==> src/rtl/mux_arb_pkg.sv <==
// Shared types for the two-requester mux arbiter.
// Latency: none; this file holds types and constants only.
// Backpressure: not applicable.
package mux_arb_pkg;

    typedef enum logic [1:0] {
        ARB_IDLE   = 2'd0,
        ARB_LOCK_A = 2'd1,
        ARB_LOCK_B = 2'd2
    } arb_state_t;

    typedef enum logic {
        SRC_A = 1'b0,
        SRC_B = 1'b1
    } src_t;

    localparam int DATA_W_DEF = 16;

    // Round-robin tie-break: the requester that did not win last time.
    function automatic src_t other_src(input src_t s);
        return (s == SRC_A) ? SRC_B : SRC_A;
    endfunction

endpackage

==> src/rtl/arb_out_stage.sv <==
// Single-entry valid/ready output register for the arbiter's selected beat.
// Latency: 1 cycle from load to out_valid.
// Backpressure: load_ok is low while a beat is held and out_ready is low.
// Ports: clk/rst; load, load_data, load_src (accepted beat); out_ready;
//        load_ok (stage can take a beat); out_valid, out_data, out_src.
module arb_out_stage
    import mux_arb_pkg::*;
#(
    parameter int DATA_W = DATA_W_DEF
) (
    input  logic              clk,
    input  logic              rst,
    input  logic              load,
    input  logic [DATA_W-1:0] load_data,
    input  logic              load_src,
    input  logic              out_ready,
    output logic              load_ok,
    output logic              out_valid,
    output logic [DATA_W-1:0] out_data,
    output logic              out_src
);

    // out_ready only affects load_ok; out_data is purely registered.
    assign load_ok = !out_valid || out_ready;

    always_ff @(posedge clk) begin
        if (rst) begin
            out_valid <= 1'b0;
            out_data  <= '0;
            out_src   <= SRC_A;
        end else if (load) begin
            out_valid <= 1'b1;
            out_data  <= load_data;
            out_src   <= load_src;
        end else if (out_ready) begin
            out_valid <= 1'b0;
        end
    end

endmodule

==> src/rtl/mux_bus_arbiter.sv <==
// Round-robin arbiter for a shared 2:1 datapath mux with optional locked bursts.
// Latency: 1 cycle from accept (x_valid && x_ready) to out_valid.
// Backpressure: a held, unaccepted output beat drops both readys and freezes arbitration.
// Ports: clk, rst; a_/b_ valid, data, lock in, ready out; sel_mux; out_valid,
//        out_ready, out_data, out_src; busy.
module mux_bus_arbiter
    import mux_arb_pkg::*;
#(
    parameter int DATA_W    = DATA_W_DEF,
    parameter int MAX_BURST = 4
) (
    input  logic              clk,
    input  logic              rst,
    input  logic              a_valid,
    input  logic [DATA_W-1:0] a_data,
    input  logic              a_lock,
    output logic              a_ready,
    input  logic              b_valid,
    input  logic [DATA_W-1:0] b_data,
    input  logic              b_lock,
    output logic              b_ready,
    output logic              sel_mux,
    output logic              out_valid,
    input  logic              out_ready,
    output logic [DATA_W-1:0] out_data,
    output logic              out_src,
    output logic              busy
);

    localparam int CNT_W = $clog2(MAX_BURST) + 1;
    localparam logic [CNT_W-1:0] BURST_LAST = CNT_W'(MAX_BURST - 1);

    arb_state_t        state;
    src_t              last;
    logic [CNT_W-1:0]  burst_cnt;
    logic              sel_q;

    logic              grant_vld;
    src_t              grant_src;
    logic              load_ok;
    logic              accept;
    src_t              acc_src;
    logic              acc_lock;
    logic [DATA_W-1:0] mux_data;

    // A locked owner keeps the grant even while it has no beat; the other
    // requester must wait for the lock to be released.
    always_comb begin
        grant_vld = 1'b0;
        grant_src = SRC_A;
        case (state)
            ARB_IDLE: begin
                if (a_valid && b_valid) begin
                    grant_vld = 1'b1;
                    grant_src = other_src(last);
                end else if (a_valid) begin
                    grant_vld = 1'b1;
                    grant_src = SRC_A;
                end else if (b_valid) begin
                    grant_vld = 1'b1;
                    grant_src = SRC_B;
                end
            end
            ARB_LOCK_A: begin
                grant_vld = a_valid;
                grant_src = SRC_A;
            end
            ARB_LOCK_B: begin
                grant_vld = b_valid;
                grant_src = SRC_B;
            end
            default: begin
                grant_vld = 1'b0;
                grant_src = SRC_A;
            end
        endcase
    end

    assign a_ready = !rst && load_ok && grant_vld && (grant_src == SRC_A);
    assign b_ready = !rst && load_ok && grant_vld && (grant_src == SRC_B);
    assign accept  = a_ready || b_ready;
    assign acc_src = b_ready ? SRC_B : SRC_A;
    assign acc_lock = b_ready ? b_lock : a_lock;

    // Mux select parks on its last value when nobody holds a grant.
    assign sel_mux  = rst ? 1'b0 : (grant_vld ? (grant_src == SRC_B) : sel_q);
    assign mux_data = sel_mux ? b_data : a_data;

    always_ff @(posedge clk) begin
        if (rst) begin
            sel_q <= 1'b0;
        end else begin
            sel_q <= sel_mux;
        end
    end

    // Arbiter FSM; everything is frozen while the output stage is stalled.
    always_ff @(posedge clk) begin
        if (rst) begin
            state     <= ARB_IDLE;
            last      <= SRC_B;
            burst_cnt <= '0;
        end else if (accept) begin
            if (acc_lock && (burst_cnt < BURST_LAST)) begin
                state     <= (acc_src == SRC_A) ? ARB_LOCK_A : ARB_LOCK_B;
                burst_cnt <= burst_cnt + CNT_W'(1);
            end else begin
                state     <= ARB_IDLE;
                burst_cnt <= '0;
                last      <= acc_src;
            end
        end else if (load_ok) begin
            // Locked owner went quiet: release without granting anyone this cycle.
            if (state == ARB_LOCK_A && !a_valid) begin
                state     <= ARB_IDLE;
                burst_cnt <= '0;
                last      <= SRC_A;
            end else if (state == ARB_LOCK_B && !b_valid) begin
                state     <= ARB_IDLE;
                burst_cnt <= '0;
                last      <= SRC_B;
            end
        end
    end

    arb_out_stage #(
        .DATA_W (DATA_W)
    ) u_out_stage (
        .clk       (clk),
        .rst       (rst),
        .load      (accept),
        .load_data (mux_data),
        .load_src  (acc_src),
        .out_ready (out_ready),
        .load_ok   (load_ok),
        .out_valid (out_valid),
        .out_data  (out_data),
        .out_src   (out_src)
    );

    assign busy = (state != ARB_IDLE) || out_valid;

endmodule
==> config.mk <==
export PLATFORM = ihp-sg13g2
export DESIGN_NAME = mux_bus_arbiter
export DESIGN_NICKNAME = d
export VERILOG_FILES = /design/src/rtl/mux_arb_pkg.sv /design/src/rtl/arb_out_stage.sv /design/src/rtl/mux_bus_arbiter.sv
export SDC_FILE = /design/constraint.sdc
export NUM_CORES = 1
export LEC_CHECK = 0
export BUFFER_PORTS_ARGS = -buffer_cell sg13g2_buf_2
export CORE_MARGIN = 20
export CORE_UTILIZATION = 53
export DETAILED_ROUTE_END_ITERATION = 16
export MAX_ROUTING_LAYER = Metal4
export PLACE_DENSITY = 0.95
export SLEW_MARGIN = 10
export SYNTH_ARGS = -nofsm -noshare
export SYNTH_HDL_FRONTEND = slang
export SYNTH_SLANG_ARGS = --single-unit
==> constraint.sdc <==
create_clock -name clk -period 2.2 [get_ports clk]
set_clock_uncertainty 0.1 [all_clocks]
set_input_delay 0.44 -clock clk [delete_from_list [all_inputs] [get_ports clk]]
set_output_delay 0.44 -clock clk [all_outputs]
set_load 0.01 [all_outputs]
==> results of run 1 <==
cell families after synthesis:
logic type	Yosys count	share of synthesized area, %
other	1	0.298
multiplexers	2	1.49
AND/OR/NAND/NOR	102	38.5
AO/OA/AOI/OAI	12	5.29
buffers and inverters	16	6.11
flip-flops	24	48.3
metrics by stage:
step	instances	total power (W)	cell area (µm²)	utilization, %	setup slack (ns)
2_1_floorplan	180	0.000756	2600	-	0.613
3_3_place_gp	244	0.000825	3130	72.6	0.533
3_5_place_dp	244	0.000830	3130	72.6	0.456
4_1_cts	249	0.000956	3180	73.6	0.517
5_1_grt	249	0.000993	3180	73.6	0.423
6_report	249	0.000952	3180	73.6	0.520
cells in the final DEF, fill, tap and decap left out:
cell             count
sg13g2_a21oi_1       8
sg13g2_inv_1         4
sg13g2_or2_1         2
sg13g2_a21oi_2       2
sg13g2_nor2_1        3
sg13g2_nand4_1       1
sg13g2_and3_1        2
sg13g2_or3_1         2
sg13g2_nand2_1       7
sg13g2_nor2b_1       2
sg13g2_a21o_1        1
sg13g2_buf_2        65
sg13g2_mux2_1        2
sg13g2_nand3_1      68
sg13g2_and2_1        4
sg13g2_a221oi_1      1
sg13g2_dfrbpq_1     24
sg13g2_nor3_1        1
sg13g2_buf_1        16
sg13g2_tiehi        24
sg13g2_or4_1         1
sg13g2_nand2b_1      7
sg13g2_nand3b_1      2
state kept, by name, summed over array words and instances, names as in the netlist:
signal and count:
burst_cnt 2, last 1, sel_q 1, state 2, u_out_stage.out_data 16, u_out_stage.out_src 1
u_out_stage.out_valid 1
tightest hold or removal path: cells and delay by family, from the launching register on:
family / cells / cell delay [ns]
flops: 1 / 0.19
simple gates: 1 / 0.04
compound gates: 1 / 0.05
power breakdown:
group	switching [W]	internal, W
Sequential	0.0000152	0.000638
Clock	0.0000869	0.0000455
Combinational	0.0000902	0.0000761
Total	0.000192	0.000760
worst paths after layout:
path | from | endpoint | slack [ns] | depth (start not counted)
worst max-delay path | a_valid | a_ready | 0.52 | 6
worst max register to register | state[1] | u_out_stage.out_data[10] | 0.69 | 7
worst min register to register | burst_cnt[1] | burst_cnt[1] | 0.20 | 2
worst min-delay path | burst_cnt[1] | burst_cnt[1] | 0.20 | 2
layout make-up:
type                    count  area (µm²)  share of cell area (%)
clock buffers               5        45.4                    1.43
flip-flops and latches     24        1180                    37.0
tie cells                  24         174                    5.48
multi-input cells         116        1100                    34.6
repair buffers             76         660                    20.8
inverters                   4        21.8                   0.685
per-layer routing:
layer | share of wire, % | vias up | global-route usage, %
Metal3 | 40 | 21 | 9.62
Metal5 | 0 | - | -
Metal1 | - | 739 | -
Metal2 | 58 | 592 | 19.4
Metal4 | 2.3 | 0 | 0
==> metrics, run 1 <==
Routed Metal3 length 2.23 mm; pin count of the biggest net entering global routing 9; Final Hold Slack 0.203 ns; width of the die 108 µm; cell area power density 300 nW/µm²; number of primary I/O pins 61; clock buffer count from CTS 5; status finished, final reports clean; primary flip-flop cell chosen by synthesis mapping sg13g2_dfrbpq_1; Global Route Usage Sum 9.67%; CTS tree done; Metal2 WL 3.22 mm; Vias 1352; crit path max-delay cell type sg13g2_or3_1; number of cells produced by synthesis 157; IO Port Bufs 60; CTS max path bufs 2; setup bufs post-CTS 0; clock period minus worst slack 1.68 ns; ordered list of cells on the worst path buf_2 -> nand2b_1 -> and2_1 -> or3_1 -> nor2_1 -> buf_2; maximum clock frequency 0.595 GHz; setup violation total in the final timing report 0; routability congestion estimate 0.648; fraction of final layout cells with drive strength greater than 1 26.9%; tap cells 0; max cap viols 0; critical-path maximum fanout 7; Final nets 290; global-route congestion overflow total 0; detail-routed via count per cell 5.43; Peak VDD IR 2.41 mV; number of diodes added for antenna fixing 0; data required time at the worst endpoint 1.66 ns; wire length of the first global-routing pass 8.60 mm; H-tree lvl count 2; vias in the first global route 1369; # clock sinks 24; Avg Inst Size Synth 15.5 µm²; routed len/inst 22.4 µm; count of pins over their slew limit 0; top cell types by occurrence after synthesis sg13g2_nand3_1 (68), sg13g2_dfrbpq_1 (24), sg13g2_a21oi_1 (8), sg13g2_nand2_1 (7), sg13g2_nand2b_1 (7); Worst Path Class, Setup primary input to output port; Starting Density 56.3%; transition time at the pin with the least slew margin 0.241 ns; sequential fraction of the synthesis area 48.3%; die extent in y 108 µm; cell repeated most along the worst path sg13g2_buf_2; arrival time of data at the critical path endpoint 1.14 ns; Rows 17; startpoint kind of the worst setup timing path primary input; top post-synthesis cells by area sg13g2_dfrbpq_1 (48%), sg13g2_nand3_1 (25%), sg13g2_a21oi_1 (3.0%); DRC violations left 0; Clock Latency Late Sink 0.20 ns; placed wire-length estimate after detailed placement 4.76 mm; detailed-routed wire length on Metal4 126 µm; detailed router's first-iteration violation count 68; leading cell type by number of instances after synthesis sg13g2_nand3_1; Layout Area Growth over Synthesis 30.6%; leakage dissipation 87.8 nW; post-synth top area share 48.3%; initial antenna violation count 0; die outline area 11600 µm²; headroom to the max-slew limit 90.4%; post-synth top area cell sg13g2_dfrbpq_1; aggregate routed wire length 5.57 mm; number of storage elements in the synthesis netlist 24; kind of cell adding the most delay to the critical path simple AND/OR/NAND/NOR gates; Cell variety after synth 25; unrepaired setup endpoints after global routing no; clock edge transition at the registers on the reported setup and hold paths 0.07 ns; element type at the critical path end output port; number of nets still failing antenna checks after routing 0; area of the placeable core 4320 µm²; share of the cycle needed by the critical path after routing 76.4%; Resized cells post-CTS 0; sum of buffers and inverters on the critical path 2; Crit path largest cell delay 0.23 ns; Final Hold Viols 0; final-layout fill cell count 213; number of warning messages in the yosys log 1; path type of the worst min-delay path flop to flop; Pre-antenna DRT Iters 4; area of the mapped netlist 2430 µm²; final total negative setup slack 0 ns; cell at the root of the clock tree sg13g2_buf_2; count of hold-fix buffers inserted at cts 0; max-fanout violation count 0
Note: power is estimated with default switching activity, not from simulation.
==> run 2, diff against run 1 <==
--- a/config.mk
+++ b/config.mk
@@ -5,12 +5,13 @@
 export SDC_FILE = /design/constraint.sdc
 export NUM_CORES = 1
 export LEC_CHECK = 0
+export ABC_AREA = 1
 export BUFFER_PORTS_ARGS = -buffer_cell sg13g2_buf_2
 export CORE_MARGIN = 20
-export CORE_UTILIZATION = 53
+export CORE_UTILIZATION = 49
 export DETAILED_ROUTE_END_ITERATION = 16
 export MAX_ROUTING_LAYER = Metal4
-export PLACE_DENSITY = 0.95
+export PLACE_DENSITY = 0.91
 export SLEW_MARGIN = 10
 export SYNTH_ARGS = -nofsm -noshare
 export SYNTH_HDL_FRONTEND = slang
==> constraint.sdc (replaced) <==
create_clock -name clk -period 1.65 [get_ports clk]
set_clock_uncertainty 0.1 [all_clocks]
set_input_delay 0.33 -clock clk [delete_from_list [all_inputs] [get_ports clk]]
set_output_delay 0.33 -clock clk [all_outputs]
set_load 0.01 [all_outputs]
==> run 2 against run 1 <==
Global-route usage decreased by 0.80 points. Flip-flop and latch count unchanged. Synthesized area increased by 2.5%. Sequential share of layout area decreased by 1.3 points. Hold slack got worse by 0.0094 ns. Worst setup slack got worse by 0.28 ns. Sequential power increased by 35%.
==> metrics, run 2 <==
global-route congestion overflow total 0 (unchanged); Resized cells post-CTS 0 (unchanged); cell area power density 408 nW/µm² (+36%); Avg Inst Size Synth 14.2 µm² (-8.6%); CTS max path bufs 2 (unchanged); final total negative setup slack 0 ns (unchanged); cell area after placement 3230 µm² (+3.0%); routed len/inst 20.4 µm (-9.0%); top routing layer in use Metal4; share of the cycle needed by the critical path after routing 85.6%; post-route design area 3300 µm² (+3.8%); number of cells produced by synthesis 176 (+12%); ordered list of cells on the worst path inv_2 -> nand2_1 -> nand2_2 -> inv_1 -> nand2_1 -> nand2_2 -> inv_1 -> buf_2; cell at the root of the clock tree sg13g2_buf_4; clock edge transition at the registers on the reported setup and hold paths 0.04 ns (-0.03 ns); post-synth top area share 47.2% (-1.2 points); max-fanout violation count 0 (unchanged); clock buffer count from CTS 5 (unchanged); CTS tree done; top cell types by occurrence after synthesis sg13g2_nand2_1 (36), sg13g2_nor2_1 (25), sg13g2_dfrbpq_1 (24), sg13g2_nand3_1 (22), sg13g2_o21ai_1 (16); pin count of the biggest net entering global routing 9 (unchanged); setup bufs post-CTS 0 (unchanged); headroom to the max-slew limit 92.4% (+2.0 points); Peak VDD IR 9.23 mV (+280%); post-synth top area cell sg13g2_dfrbpq_1; Clock Latency Late Sink 0.19 ns (about the same); top post-synthesis cells by area sg13g2_dfrbpq_1 (47%), sg13g2_nand2_1 (10%), sg13g2_nand3_1 (8.0%); data required time at the worst endpoint 1.22 ns (-0.44 ns); setup violation total in the final timing report 0 (unchanged); Starting Density 51.6% (-4.8 points); register bank with the most flops u_out_stage.out_data; placed wire-length estimate after detailed placement 4.55 mm (-4.5%); status finished, final reports clean; detailed router's first-iteration violation count 75 (+10%); number of warning messages in the yosys log 1 (unchanged); Vias 1320 (-2.4%); path type of the worst min-delay path flop to flop; maximum clock frequency 0.708 GHz; Global Route Usage Sum 8.87% (-0.80 points); startpoint kind of the worst setup timing path flop; number of diodes added for antenna fixing 0 (unchanged); critical-path maximum fanout 7 (unchanged); sequential fraction of the synthesis area 47.2% (-1.2 points); count of hold-fix buffers inserted at cts 0 (unchanged); leakage dissipation 112 nW (+28%); Routed Metal3 length 2.43 mm (+9.0%); initial antenna violation count 0 (unchanged); H-tree lvl count 2 (unchanged); Largest register FFs 16 (unchanged); number of nets still failing antenna checks after routing 0 (unchanged); Layout Area Growth over Synthesis 32.3%; aggregate routed wire length 5.48 mm (-1.7%); Crit path largest cell delay 0.23 ns (about the same); max cap viols 0 (unchanged); unrepaired setup endpoints after global routing no; element type at the critical path end output port; wire length of the first global-routing pass 8.55 mm (-0.59%); clock period minus worst slack 1.41 ns; final std cells w/o fill 269 (+8.0%); registers with the highest flip-flop counts u_out_stage.out_data: 16 flops, burst_cnt: 2 flops, state: 2 flops; leading cell type by number of instances after synthesis sg13g2_nand2_1; area of the placeable core 4830 µm² (+12%); width of the die 111 µm (+3.3%); # clock sinks 24 (unchanged); die outline area 12400 µm² (+6.7%); final-layout fill cell count 258 (+21%); Cell variety after synth 20 (-20%); number of primary I/O pins 61 (unchanged); Rows 18 (+1); IO Port Bufs 60 (unchanged); primary flip-flop cell chosen by synthesis mapping sg13g2_dfrbpq_1; count of placed standard cells including taps 264 (+8.2%); transition time at the pin with the least slew margin 0.190 ns (-0.0513 ns); commonest non-fill, non-tap cell in the layout sg13g2_buf_2; number of storage elements in the synthesis netlist 24 (unchanged); Metal2 WL 2.90 mm (-9.8%); detail-routed via count per cell 4.91 (-9.6%); tap cells 0 (unchanged); DRC violations left 0 (unchanged); die extent in y 111 µm (+3.3%); fraction of final layout cells with drive strength greater than 1 33.8% (+6.9 points); Worst Path Class, Setup flop to output port; count of pins over their slew limit 0 (unchanged); routability congestion estimate 0.713 (+10%); Final Hold Viols 0 (unchanged); Pre-antenna DRT Iters 4 (unchanged); Final nets 310 (+6.9%); area of the mapped netlist 2490 µm² (+2.5%); vias in the first global route 1381 (+0.88%); crit path max-delay cell type sg13g2_dfrbpq_1; arrival time of data at the critical path endpoint 0.98 ns (-0.16 ns); most frequent cells in the layout sg13g2_buf_2 (61), sg13g2_nand2_1 (36), sg13g2_nor2_1 (25), sg13g2_dfrbpq_1 (24), sg13g2_tiehi (24); detailed-routed wire length on Metal4 149 µm (+18%)
==> run 2: path summary, 6_finish.rpt <==
check                           from                      end  slack, ns  cells past startpoint
max                         state[0]                  sel_mux       0.24                      8
min          u_out_stage.out_data[7]  u_out_stage.out_data[7]       0.19                      2
max reg2reg                 state[0]  u_out_stage.out_data[8]       0.33                     11
min reg2reg  u_out_stage.out_data[7]  u_out_stage.out_data[7]       0.19                      2
==> run 2: final cells by class <==
cell class / instances / area, µm² / share of cell area (%)
Multi-Input combinational cell: 132 / 1160 / 35.3
Tie cell: 24 / 174 / 5.28
Inverter: 13 / 87.1 / 2.64
Timing Repair Buffer: 71 / 626 / 19.0
Sequential cell: 24 / 1180 / 35.6
Clock buffer: 5 / 72.6 / 2.20
==> run 2: layer usage <==
layer,up-vias,global-route usage (%)
Metal1,746,-
Metal2,553,16.0
Metal3,21,10.1
Metal4,0,0
Metal5,-,-
==> run 2: report_power, final <==
part | internal, W | total [W] | switching (W)
combinational | 0.000108 | 0.000240 | 0.000132
clock | 0.000112 | 0.000227 | 0.000116
sequential | 0.000859 | 0.000880 | 0.0000202
total | 0.00108 | 0.00135 | 0.000268
==> run 2: stage by stage <==
| stage | power, W | hold slack (ns) | utilization, % | setup WS (ns) |
|---|---|---|---|---|
| after floorplan | 0.00102 | 0.178 | - | 0.360 |
| after global placement | 0.00112 | 0.181 | 66.7 | 0.227 |
| after detailed placement | 0.00113 | 0.185 | 66.7 | 0.168 |
| after CTS | 0.00136 | 0.198 | 68.2 | 0.230 |
| after global routing | 0.00140 | 0.215 | 68.2 | 0.142 |
| final | 0.00135 | 0.194 | 68.2 | 0.237 |
==> run 2: logic make-up (layout without fill, tap and decap cells) <==
logic type / count (synthesis) / in the layout / synth area share, %
AND/OR/NAND/NOR: 109 / 109 / 38.3
flip-flops: 24 / 24 / 47.2
buffers and inverters: 19 / 89 / 5.90
other: 1 / 24 / 0.291
AO/OA/AOI/OAI: 23 / 23 / 8.37
==> run 2: worst max-delay path: cells and delay by family (launching register included) <==
kind | cells | cell delay (ns)
buffers and inverters | 4 | 0.25
AND/OR/NAND/NOR | 4 | 0.30
flip-flops | 1 | 0.23
